`src/rtl/elastic_config_loader.sv`:
```
// elastic_config_loader
// Decodes a packed configuration image arriving on a valid/stop stream into
// per-PE, per-context config-memory writes. It also maintains each PE's
// mapping_context_max_id and fires one start_exec pulse once the image ends.
module elastic_config_loader #(
   parameter int DATA_WIDTH                 = 32,
   parameter int PE_NUM                     = 16,
   parameter int PE_NUM_BIT_LENGTH          = 4,
   parameter int NEIGHBOR_PE_NUM            = 4,
   parameter int NEIGHBOR_PE_NUM_BIT_LENGTH = 2,
   parameter int OPERATION_BIT_LENGTH       = 4,
   parameter int CONTEXT_SIZE               = 8,
   parameter int CONTEXT_SIZE_BIT_LENGTH    = 3
) (
   input  logic                                  clk,
   input  logic                                  reset_n,
   input  logic [DATA_WIDTH-1:0]                 stream_data,
   input  logic                                  stream_valid,
   output logic                                  stream_stop,
   input  logic                                  reload,
   output logic [NEIGHBOR_PE_NUM_BIT_LENGTH-1:0] config_input_PE_index_1,
   output logic [NEIGHBOR_PE_NUM_BIT_LENGTH-1:0] config_input_PE_index_2,
   output logic [NEIGHBOR_PE_NUM-1:0]            config_output_PE_index,
   output logic [OPERATION_BIT_LENGTH-1:0]       config_op,
   output logic [DATA_WIDTH-1:0]                 config_const_data,
   output logic [CONTEXT_SIZE_BIT_LENGTH-1:0]    config_index,
   output logic [PE_NUM-1:0]                     write_config_data,
   output logic [CONTEXT_SIZE_BIT_LENGTH-1:0]    mapping_context_max_id [PE_NUM],
   output logic                                  start_exec,
   output logic                                  loading,
   output logic                                  error
);

   localparam int NB     = NEIGHBOR_PE_NUM_BIT_LENGTH;
   localparam int N      = NEIGHBOR_PE_NUM;
   localparam int OPB    = OPERATION_BIT_LENGTH;
   localparam int PEW    = PE_NUM_BIT_LENGTH;
   localparam int CXW    = CONTEXT_SIZE_BIT_LENGTH;
   localparam int OP_LSB = 2*NB + N;

   // One extra bit so the range checks stay meaningful even when the field
   // can only just encode PE_NUM-1 / CONTEXT_SIZE-1.
   localparam logic [PEW:0] PE_LIMIT  = PE_NUM[PEW:0];
   localparam logic [CXW:0] CTX_LIMIT = CONTEXT_SIZE[CXW:0];

   typedef enum logic [2:0] {
      S_HEADER = 3'd0,
      S_OP     = 3'd1,
      S_CONST  = 3'd2,
      S_START  = 3'd3,
      S_DONE   = 3'd4
   } state_t;

   state_t state, state_nxt;
   logic   accept;
   logic   hdr_seen;

   // Header fields taken straight from the stream word
   logic [PEW-1:0]    hdr_pe_id;
   logic [CXW-1:0]    hdr_max_id;
   logic              hdr_last;
   logic              hdr_bad;
   logic [PE_NUM-1:0] hdr_sel;

   // Current PE block
   logic [PEW-1:0]    blk_pe_id;
   logic [CXW-1:0]    blk_max_id;
   logic              blk_last;
   logic              blk_bad;
   logic [CXW-1:0]    ctx;
   logic              ctx_last;

   // Op-word fields held until the matching const word arrives
   logic [NB-1:0]     hold_idx1;
   logic [NB-1:0]     hold_idx2;
   logic [N-1:0]      hold_mask;
   logic [OPB-1:0]    hold_op;

   function automatic logic [PE_NUM-1:0] pe_decode(input logic [PEW-1:0] id);
      logic [PE_NUM-1:0] sel;
      sel = '0;
      for (int p = 0; p < PE_NUM; p++)
         if (id == PEW'(p)) sel[p] = 1'b1;
      return sel;
   endfunction

   assign hdr_pe_id  = stream_data[PEW-1:0];
   assign hdr_max_id = stream_data[8+CXW-1:8];
   assign hdr_last   = stream_data[DATA_WIDTH-1];
   assign hdr_bad    = ({1'b0, hdr_pe_id} >= PE_LIMIT) || ({1'b0, hdr_max_id} >= CTX_LIMIT);
   assign hdr_sel    = pe_decode(hdr_pe_id);
   assign ctx_last   = (ctx == blk_max_id);

   // State register
   always_ff @(posedge clk) begin
      if (!reset_n) state <= S_HEADER;
      else          state <= state_nxt;
   end

   // Next-state decode: advance on each accepted word, START always falls to DONE
   always_comb begin
      state_nxt = state;
      case (state)
         S_HEADER: if (accept) state_nxt = S_OP;
         S_OP:     if (accept) state_nxt = S_CONST;
         S_CONST:  if (accept) begin
                      if (ctx_last) state_nxt = blk_last ? S_START : S_HEADER;
                      else          state_nxt = S_OP;
                   end
         S_START:  state_nxt = S_DONE;
         S_DONE:   if (reload) state_nxt = S_HEADER;
         default:  state_nxt = S_HEADER;
      endcase
   end

   // State-decoded outputs: back-pressure, transfer qualifier, loading flag
   always_comb begin
      stream_stop = (state == S_START) || (state == S_DONE);
      accept      = stream_valid && !stream_stop;
      loading     = hdr_seen && !stream_stop;
   end

   // Block bookkeeping: latch header fields, step the context counter
   always_ff @(posedge clk) begin
      if (!reset_n) begin
         blk_pe_id  <= '0;
         blk_max_id <= '0;
         blk_last   <= 1'b0;
         blk_bad    <= 1'b0;
         ctx        <= '0;
      end else if (state == S_HEADER && accept) begin
         blk_pe_id  <= hdr_pe_id;
         blk_max_id <= hdr_max_id;
         blk_last   <= hdr_last;
         blk_bad    <= hdr_bad;
         ctx        <= '0;
      end else if (state == S_CONST && accept && !ctx_last) begin
         ctx        <= ctx + 1'b1;
      end
   end

   // Op-word holding registers; never observed before they are reloaded
   always_ff @(posedge clk) begin
      if (state == S_OP && accept) begin
         hold_idx1 <= stream_data[NB-1:0];
         hold_idx2 <= stream_data[2*NB-1:NB];
         hold_mask <= stream_data[OP_LSB-1:2*NB];
         hold_op   <= stream_data[OP_LSB+OPB-1:OP_LSB];
      end
   end

   // Config-bus write port: buses update only on a real write and then hold
   always_ff @(posedge clk) begin
      if (!reset_n) begin
         config_input_PE_index_1 <= '0;
         config_input_PE_index_2 <= '0;
         config_output_PE_index  <= '0;
         config_op               <= '0;
         config_const_data       <= '0;
         config_index            <= '0;
         write_config_data       <= '0;
      end else begin
         write_config_data <= '0;
         if (state == S_CONST && accept && !blk_bad) begin
            config_input_PE_index_1 <= hold_idx1;
            config_input_PE_index_2 <= hold_idx2;
            config_output_PE_index  <= hold_mask;
            config_op               <= hold_op;
            config_const_data       <= stream_data;
            config_index            <= ctx;
            write_config_data       <= pe_decode(blk_pe_id);
         end
      end
   end

   // Per-PE max context id, written by every valid header
   always_ff @(posedge clk) begin
      if (!reset_n) begin
         for (int p = 0; p < PE_NUM; p++) mapping_context_max_id[p] <= '0;
      end else if (state == S_HEADER && accept && !hdr_bad) begin
         for (int p = 0; p < PE_NUM; p++)
            if (hdr_sel[p]) mapping_context_max_id[p] <= hdr_max_id;
      end
   end

   // Start pulse, sticky error and the header-seen flag behind loading
   always_ff @(posedge clk) begin
      if (!reset_n) begin
         start_exec <= 1'b0;
         error      <= 1'b0;
         hdr_seen   <= 1'b0;
      end else begin
         start_exec <= (state == S_START) && !error;
         if (state == S_HEADER && accept) begin
            hdr_seen <= 1'b1;
            if (hdr_bad) error <= 1'b1;
         end else if (state == S_START) begin
            hdr_seen <= 1'b0;
         end
         if (state == S_DONE && reload) error <= 1'b0;
      end
   end

endmodule
```
`config.mk`:
```
export PLATFORM = asap7
export DESIGN_NAME = elastic_config_loader
export DESIGN_NICKNAME = d
export VERILOG_FILES = /design/src/rtl/elastic_config_loader.sv
export SDC_FILE = /design/constraint.sdc
export NUM_CORES = 1
export LEC_CHECK = 0
export BUFFER_PORTS_ARGS = -buffer_cell BUFx2_ASAP7_75t_R
export CAP_MARGIN = 5
export CORE_ASPECT_RATIO = 0.5
export CORE_MARGIN = 1.5
export CORE_UTILIZATION = 35
export CORNER = WC
export DETAILED_ROUTE_END_ITERATION = 7
export PLACE_DENSITY = 0.53
export SLEW_MARGIN = 20
export SYNTH_ARGS = -nofsm -noshare
export SYNTH_HDL_FRONTEND = slang
export SYNTH_SLANG_ARGS = --single-unit
```
`constraint.sdc`:
```
# times in ps, capacitances in fF
create_clock -name clk -period 640 [get_ports clk]
set_clock_uncertainty 5 [all_clocks]
set_input_delay 96 -clock clk [delete_from_list [all_inputs] [get_ports clk]]
set_output_delay 96 -clock clk [all_outputs]
set_load 3 [all_outputs]
```
==> results of run 1 <==
==> worst max-delay path by stage <==
stage | endpoint | depth (start not counted)
floorplan | loading | 5
global placement | mapping_context_max_id[42] | 4
detailed placement | mapping_context_max_id[43] | 4
CTS | loading | 5
global route | loading | 5
finish | loading | 5
==> per-layer routing <==
metal | vias up | part of all wire (%) | track usage (%)
M3 | 300 | 46 | 12.04
M7 | - | 0 | 0
M1 | 2397 | - | -
M4 | 136 | 6.7 | 2.560
M6 | 0 | 0 | 0
M5 | 0 | 6.6 | 3.255
M2 | 3199 | 41 | 13.29
==> cells by family after synthesis <==
logic type / after synthesis / synth area share, %
xor+xnor: 3 / 0.5059
other cells: 1 / 0.04599
buf+inv: 294 / 21.11
simple gates: 187 / 19.29
compound gates: 139 / 16.43
flops: 139 / 42.62
==> where the power goes <==
group / switching (mW) / leakage [nW] / internal (mW)
sequential: 0.00911 / 366 / 0.236
combinational: 0.0475 / 929 / 0.0440
clock: 0.0922 / 176 / 0.208
==> state kept, by name, summed over array words and instances (netlist names), 3 cells and up <==
register,count
config_index,3
config_output_PE_index,4
ctx,3
blk_max_id,3
config_op,4
state,3
hold_op,4
config_const_data,32
hold_mask,4
blk_pe_id,4
write_config_data,16
mapping_context_max_id,48
==> synthesized netlist by cell type, drive strengths merged (3+ instances only) <==
master	n	area share (%)
AND3	16	1.5
AO21	15	1.4
XOR2	3	0.51
AND2	5	0.46
OR3	14	1.3
OR5	7	0.86
DFFHQN	139	43
BUF	155	15
NOR2	6	0.55
OR4	7	0.75
AND4	9	0.98
OA21	16	1.7
AND5	10	2.3
INV	139	6.4
OAI21	3	0.37
OA211	102	13
OR2	56	5.2
NAND2	56	5.3
==> cell usage in the layout, fill, tap and decap left out, types with 2 or more instances in the layout <==
master	count
BUFx2_ASAP7_75t_R	150
INVx1_ASAP7_75t_R	139
DFFHQNx1_ASAP7_75t_R	139
OA211x2_ASAP7_75t_R	102
OR2x2_ASAP7_75t_R	56
NAND2x1_ASAP7_75t_R	54
AND3x1_ASAP7_75t_R	16
OA21x2_ASAP7_75t_R	16
BUFx16f_ASAP7_75t_R	16
AO21x1_ASAP7_75t_R	15
OR3x1_ASAP7_75t_R	14
AND4x1_ASAP7_75t_R	8
OR5x1_ASAP7_75t_R	7
OR4x1_ASAP7_75t_R	7
NOR2x1_ASAP7_75t_R	6
AND5x2_ASAP7_75t_R	6
AND2x2_ASAP7_75t_R	5
AND5x1_ASAP7_75t_R	4
BUFx10_ASAP7_75t_R	4
BUFx4f_ASAP7_75t_R	4
XOR2x2_ASAP7_75t_R	3
OAI21x1_ASAP7_75t_R	3
INVx3_ASAP7_75t_R	3
BUFx24_ASAP7_75t_R	3
NAND2x2_ASAP7_75t_R	2
BUFx3_ASAP7_75t_R	2
==> metrics by stage <==
stage	instances	total power [mW]	instance area, um^2
floorplan	763	0.3407	95.11
global placement	845	0.3444	94.78
detailed placement	845	0.3447	94.78
CTS	877	0.6426	103.0
global route	877	0.6561	103.0
finish	877	0.6383	103.0
==> final cells by class <==
cell class	count	area (um^2)	share of cell area, %
clock buffer	28	7.902	7.672
clock inverter	4	0.3208	0.3114
inverter	139	6.080	5.902
multi-input combinational	329	34.45	33.45
sequential	139	40.53	39.35
tap	84	2.449	2.378
tie	1	0.04374	0.04246
timing repair buffer	153	11.23	10.90
==> key figures, run 1 <==
Detailed routing
  – M3 layer wire length in the routed design: 923 um
  – Antenna Nets Post-Route: 0
  – Count of vias placed by the detailed router: 6,032
  – Total length of routed M4 wires: 134 um
  – Remaining routing DRC violations: 0
  – Post-detailed-route via-to-cell ratio: 6.878
  – 1st-iter DRT viols: 122
  – Wire length the detailed router placed on M2: 815 um
  – Final Routed Wirelength: 2006 um
  – Detailed Routing Iterations Pass 1: 3
  – WL/cell: 2.287 um

Setup path
  – Max stage delay cell, worst path: DFFHQNx1_ASAP7_75t_R
  – R2R Path End: config_const_data[30]
  – Cell family with most CP delay: flip-flops
  – Reg-to-reg startpoint: state[2]
  – Worst Setup Path Type: flop to output port
  – Cell-by-cell trace of the critical path: INVx1, OR3x1, NAND2x1, NOR2x1, BUFx2
  – Slowest Stage Delay on Critical Path: 135 ps
  – Worst setup startpoint: state[2]
  – Critical path launch point type: flop
  – Depth of the most critical reg-to-reg path: 5
  – Total buffers and inverters traversed by the critical path: 2
  – Required time of the worst setup path: 539 ps
  – Top fanout value on the critical path: 12
  – Crit path capture type: output port
  – FF-to-FF setup slack: 148 ps
  – Arrival time at the worst endpoint: 457 ps

Floorplanning
  – Starting density of the core: 36.03%
  – Boundary Pins: 151
  – Number of rows in the core area: 42
  – Die width: 26.31 um
  – Core Footprint: 263.9 um^2
  – Die area: 385.6 um^2
  – Die height: 14.66 um

Power and ir drop
  – Lkg Pwr: 1470 nW
  – Peak supply drop: 0.002207 V
  – Total power divided by cell area: 6197 nW/um^2

Cells and area
  – Fraction of layout instances using a drive strength above 1: 47.41%
  – Area growth from synthesis to final layout: 8.310%
  – Final net count: 816
  – Antenna cell count: 0
  – Filler cell count in the final layout: 1,312
  – Final core utilization: 39.03%

Logic synthesis
  – Post-synthesis sequential area ratio: 42.62%
  – Number of standard cells after synthesis: 763
  – Syn. warnings: 1
  – Mean cell area of the mapped netlist: 0.1246 um^2
  – Fraction of registers with async set/reset: 0%
  – Number of synthesized register bits: 139
  – Synthesized netlist net count: 799
  – Post-synthesis cell type count: 28
  – Dominant synthesized flop cell: DFFHQNx1_ASAP7_75t_R
  – Post-synthesis cell area: 95.11 um^2

Status
  – Status: finished, final reports clean

Timing
  – Min Hold Slack: 18.49 ps
  – Fin. Hold Viols: 0
  – Worst-case headroom to the max-slew limit: 35.69%
  – Count of endpoints failing setup in the final report: 0
  – Tmin final: 557.7 ps
  – Setup tns final: 0 ps
  – Peak clock frequency supported by timing: 1793 MHz
  – RSZ-0062 raised after global routing: no
  – Fin. max-slew vios: 0
  – Worst Max-Slew Pin Slew: 205.8 ps
  – Part of the cycle the worst path needs: 87.14%
  – Crit path setup slack, layout: 82.31 ps

Clock network
  – Clk Latency, worst-skew pair: 113 ps
  – Clock Sink Count: 139
  – Number of cells upsized or downsized after cts: 0
  – Root Buffer Master: BUFx8_ASAP7_75t_R
  – Maximum clock insertion buffer count: 2
  – TritonCTS buffer count: 17
  – CTS tree: built
  – Clock input transition at the sequential cells of the worst setup and hold paths: 19 ps
  – Hold buffer count at cts: 0
  – Postcts setup bufs: 0
  – H-tree lvl count: 4

Worst hold path
  – Tightest Hold Check Type: primary input to flop
  – End point of the worst hold path: hold_mask[2]
  – Hold wc startpoint: stream_data[6]
  – Number of cells traversed by the worst hold path: 2

Global routing
  – Congestion Overflow GR: 0
  – Via count of the first global-routing pass: 5,637
  – Maximum number of pins on one net before global-route repair: 65
  – Wire length of the first global-routing pass: 3013 um
  – Total routing usage reported by global routing: 6.337%

Placement
  – Number of buffers inserted by port buffering: 149
  – Placement-stage worst setup slack: 169.9 ps
  – Estimated wirelength of the detail-placed design: 1383 um
  – Routability-driven placement congestion ratio: 0.5430

Run
  – Number of max-capacitance violations reported: 0
(Power assumes the default switching activity.)
==> inputs of run 2 (changes only) <==
- REMOVE_ABC_BUFFERS: not set -> 1
- clock period: 640 -> 710 ps (I/O delays scaled with it)
==> key figures, run 2 (synthesized netlist as in run 1, its figures left out) <==
Cells and area
  – Top library cells by usage in the layout, fill and taps aside: 150 x BUFx2_ASAP7_75t_R, 139 x INVx1_ASAP7_75t_R, 139 x DFFHQNx1_ASAP7_75t_R
  – Final instance area: 103.5 um^2
  – Area growth from synthesis to final layout: 8.846%
  – Largest Register: mapping_context_max_id
  – Leading cell type in the layout, fill and taps excluded: BUFx2_ASAP7_75t_R
  – Area occupied by registers: 40.53 um^2
  – Multi-input gate area: 34.45 um^2
  – Filler cell count in the final layout: 1,302
  – Flip-flop count of the largest register, all copies and words added: 48
  – Final net count: 817
  – Registers with the most flip-flops: mapping_context_max_id (48), config_const_data (32), write_config_data (16)
  – Antenna cell count: 0
  – Fraction of layout instances using a drive strength above 1: 47.48%

Clock network
  – Root Buffer Master: BUFx8_ASAP7_75t_R
  – TritonCTS buffer count: 17
  – Clock Sink Count: 139
  – Postcts setup bufs: 0
  – CTS tree: built
  – Hold buffer count at cts: 0
  – Clk Latency, worst-skew pair: 113 ps
  – Clock input transition at the sequential cells of the worst setup and hold paths: 18 ps
  – Number of cells upsized or downsized after cts: 0
  – Maximum clock insertion buffer count: 2
  – H-tree lvl count: 4

Floorplanning
  – Boundary Pins: 151
  – Die width: 26.31 um
  – Core Footprint: 263.9 um^2
  – Die area: 385.6 um^2
  – Starting density of the core: 36.03%
  – Die height: 14.66 um
  – Number of rows in the core area: 42

Power and ir drop
  – Total power divided by cell area: 5619 nW/um^2
  – Lkg Pwr: 1479 nW
  – Peak supply drop: 0.002334 V

Detailed routing
  – Detailed Routing Iterations Pass 1: 4
  – Antenna Nets Post-Route: 0
  – Remaining routing DRC violations: 0
  – WL/cell: 2.256 um
  – Post-detailed-route via-to-cell ratio: 6.781
  – 1st-iter DRT viols: 125
  – Final Routed Wirelength: 1981 um
  – Count of vias placed by the detailed router: 5,954

Timing
  – Worst-case headroom to the max-slew limit: 27.29%
  – Peak clock frequency supported by timing: 1739 MHz
  – Setup tns final: 0 ps
  – RSZ-0062 raised after global routing: no
  – Count of endpoints failing setup in the final report: 0
  – Fin. Hold Viols: 0
  – Tmin final: 575.0 ps
  – Fin. max-slew vios: 0
  – Worst Max-Slew Pin Slew: 232.7 ps
  – Part of the cycle the worst path needs: 80.98%

Placement
  – Number of buffers inserted by port buffering: 149
  – Estimated wirelength of the detail-placed design: 1397 um
  – Area of placed instances: 94.90 um^2
  – Routability-driven placement congestion ratio: 0.5308

Setup path
  – Crit path capture type: output port
  – Critical path launch point type: flop
  – Worst Setup Path Type: flop to output port
  – Top fanout value on the critical path: 12
  – Arrival time at the worst endpoint: 463 ps
  – Required time of the worst setup path: 599 ps

Global routing
  – Wire length of the first global-routing pass: 3048 um
  – Total routing usage reported by global routing: 6.331%
  – Via count of the first global-routing pass: 5,736
  – Maximum number of pins on one net before global-route repair: 68
  – Congestion Overflow GR: 0

Status
  – Status: finished, final reports clean

Worst hold path
  – Tightest Hold Check Type: primary input to flop

Run
  – Number of max-capacitance violations reported: 0
run 2: changes by cell type in the layout (fill, tap and decap cells not counted), sizes merged:
cell,before,now
CKINVDC,0,1
INV,143,146
BUF,181,178
run 2: worst max-delay path: stages (launching register included):
cell	delay (ps)
DFFHQNx1_ASAP7_75t_R	134
INVx1_ASAP7_75t_R	52
OR3x1_ASAP7_75t_R	64
NAND2x1_ASAP7_75t_R	36
NOR2x1_ASAP7_75t_R	24
BUFx2_ASAP7_75t_R	41
run 2: path summary, 6_finish.rpt:
kind	from	end	slack, ps	cells past startpoint
worst max-delay path	state[2]	loading	135	5
worst min-delay path	stream_data[7]	hold_mask[3]	31	2
worst max register to register	state[2]	config_const_data[12]	194	5
worst min register to register	blk_last	state[1]	97	2
run 2: area by class of cell:
type | instances | area share [%]
clock inverter | 8 | 0.8592
multi-input combinational | 329 | 33.28
inverter | 139 | 5.873
tap | 84 | 2.366
tie | 1 | 0.04225
clock buffer | 24 | 7.465
timing repair buffer | 154 | 10.96
sequential | 139 | 39.15
run 2: stage by stage:
| step | hold slack [ps] | power (mW) | setup WS [ps] | util [%] | instances |
|---|---|---|---|---|---|
| 2_1_floorplan | 94.38 | 0.2892 | 77.57 | - | 608 |
| 3_5_place_dp | 98.34 | 0.3107 | 190.5 | 35.96 | 846 |
| 3_3_place_gp | 98.39 | 0.3102 | 198.2 | 35.96 | 846 |
| 6_report | 30.63 | 0.5817 | 135.0 | 39.22 | 878 |
| 4_1_cts | 26.52 | 0.5858 | 129.7 | 39.22 | 878 |
| 5_1_grt | 23.55 | 0.5983 | 104.1 | 39.22 | 878 |
run 2: power by group:
group / total, mW / switching (mW) / internal (mW)
combinational: 0.0832 / 0.0426 / 0.0396
clock: 0.277 / 0.0874 / 0.189
sequential: 0.222 / 0.00827 / 0.213
run 2: metal layers:
| layer | GRT usage, % | vias up | wire length [um] |
|---|---|---|---|
| M3 | 12.05 | 293 | 919 |
| M6 | 0 | 0 | 0 |
| M5 | 3.458 | 0 | 135 |
| M4 | 2.372 | 145 | 123 |
| M2 | 13.25 | 3117 | 803 |
| M1 | - | 2399 | - |
| M7 | 0 | - | 0 |
==> inputs of run 3 (changes only) <==
- clock period: 710 -> 540 ps (I/O delays scaled with it)
==> key figures, run 3 (synthesized netlist as in run 1, its figures left out) <==
Setup path
  – Top fanout value on the critical path: 12
  – Max stage delay cell, worst path: DFFHQNx2_ASAP7_75t_R
  – Crit path capture type: output port
  – Critical path launch point type: flop
  – FF-to-FF setup slack: 65 ps
  – Required time of the worst setup path: 454 ps
  – Total buffers and inverters traversed by the critical path: 2
  – Arrival time at the worst endpoint: 432 ps
  – Slowest Stage Delay on Critical Path: 119 ps
  – Cell-by-cell trace of the critical path: INVx1, OR3x1, NAND2x1, NOR2x1, BUFx2
  – Cell family with most CP delay: simple AND/OR/NAND/NOR gates
  – Worst Setup Path Type: flop to output port

Timing
  – Peak clock frequency supported by timing: 1931 MHz
  – Tmin final: 517.9 ps
  – RSZ-0062 raised after global routing: no
  – Count of endpoints failing setup in the final report: 0
  – Min Hold Slack: 5.662 ps
  – Worst Max-Slew Pin Slew: 189.6 ps
  – Part of the cycle the worst path needs: 95.90%
  – Crit path setup slack, layout: 22.12 ps
  – Worst-case headroom to the max-slew limit: 40.75%
  – Setup tns final: 0 ps
  – Fin. max-slew vios: 0
  – Fin. Hold Viols: 0

Cells and area
  – Leading cell type in the layout, fill and taps excluded: BUFx2_ASAP7_75t_R
  – Fraction of layout instances using a drive strength above 1: 48.25%
  – Top library cells by usage in the layout, fill and taps aside: 160 x BUFx2_ASAP7_75t_R, 139 x INVx1_ASAP7_75t_R, 136 x DFFHQNx1_ASAP7_75t_R
  – Final net count: 824
  – Registers with the most flip-flops: mapping_context_max_id (48), config_const_data (32), write_config_data (16)
  – Post-layout instance count excluding filler cells: 884
  – Flip-flop count of the largest register, all copies and words added: 48
  – Final core utilization: 38.83%
  – Final instance area: 102.5 um^2
  – Largest Register: mapping_context_max_id
  – Antenna cell count: 0
  – Area growth from synthesis to final layout: 7.758%

Clock network
  – Clock input transition at the sequential cells of the worst setup and hold paths: 17 ps
  – H-tree lvl count: 4
  – CTS tree: built
  – Clk Latency, worst-skew pair: 111 ps
  – Clock Sink Count: 139
  – Root Buffer Master: BUFx8_ASAP7_75t_R
  – TritonCTS buffer count: 17
  – Maximum clock insertion buffer count: 2

Global routing
  – Global-route M2 utilization: 13.06%
  – Maximum number of pins on one net before global-route repair: 62
  – Total routing usage reported by global routing: 6.367%
  – M4 layer usage reported by global route: 2.540%
  – Via count of the first global-routing pass: 5,788
  – Congestion Overflow GR: 0
  – Most Crowded Layer GR: M2
  – M3 usage in global routing: 12.60%
  – Wire length of the first global-routing pass: 3061 um

Floorplanning
  – Die height: 14.66 um
  – Starting density of the core: 36.03%
  – Number of rows in the core area: 42
  – Die area: 385.6 um^2
  – Core Footprint: 263.9 um^2
  – Die width: 26.31 um
  – Boundary Pins: 151

Detailed routing
  – WL/cell: 2.258 um
  – Remaining routing DRC violations: 0
  – 1st-iter DRT viols: 137
  – Post-detailed-route via-to-cell ratio: 6.922
  – Count of vias placed by the detailed router: 6,119
  – Antenna Nets Post-Route: 0
  – Detailed Routing Iterations Pass 1: 4
  – Final Routed Wirelength: 1996 um

Placement
  – Cell count after placement: 850
  – Estimated wirelength of the detail-placed design: 1401 um
  – Placement-stage worst setup slack: 68.66 ps
  – Routability-driven placement congestion ratio: 0.5309
  – Area of placed instances: 95.16 um^2
  – Number of buffers inserted by port buffering: 149

Status
  – Status: finished, final reports clean

Power and ir drop
  – Peak supply drop: 0.002188 V
  – Total power of the final layout: 711.0 uW
  – Total power divided by cell area: 6938 nW/um^2
  – Lkg Pwr: 1453 nW

Worst hold path
  – Tightest Hold Check Type: primary input to flop

Run
  – Number of max-capacitance violations reported: 0
[run 3: cell count changes in the layout (fill, tap and decap cells not counted), sizes merged]
cell,delta
BUF,+11
INV,-4
CKINVDC,-1
[run 3: worst paths after layout]
| check | from | endpoint | depth (start not counted) |
|---|---|---|---|
| worst max-delay path | state[2] | loading | 5 |
| worst min-delay path | stream_data[6] | hold_mask[2] | 2 |
| worst max register to register | state[2] | config_const_data[12] | 5 |
| worst min register to register | config_index[0] | config_index[0] | 2 |
[run 3: layer usage]
| metal | wire length, um | part of all wire [%] |
|---|---|---|
| M2 | 787 | 39 |
| M5 | 130 | 6.5 |
| M4 | 120 | 6.0 |
| M6 | 0 | 0 |
| M3 | 958 | 48 |
| M7 | 0 | 0 |
[run 3: what timing repair did]
action / 4_1_cts / 5_1_grt
cloned: 0 / 0
hold endpoints to repair: 0 / 3
endpoints found under the setup margin: 1 / 1
setup buffers: 0 / 0
gates resized for setup: 2 / 1
hold buffers: 0 / 3
[run 3: final cells by class]
class	instances	area, um^2
Inverter	139	6.080
Multi-Input combinational cell	329	34.45
Fill cell	1310	161.4
Clock inverter	3	0.2479
Clock buffer	28	6.809
Tie cell	1	0.04374
Tap cell	84	2.449
Sequential cell	139	40.58
Timing Repair Buffer	161	11.82
[run 3: power by group]
group / internal (mW) / switching [mW]
sequential: 0.280 / 0.0108
combinational: 0.0528 / 0.0567
clock: 0.206 / 0.103
total: 0.539 / 0.170
[run 3: worst reg2reg max path, delay by kind of cell, from the launching register on]
kind	cells	stage delay, ps
AO/OA/AOI/OAI	1	39
buffers and inverters	1	76
flip-flops	1	128
AND/OR/NAND/NOR	3	202
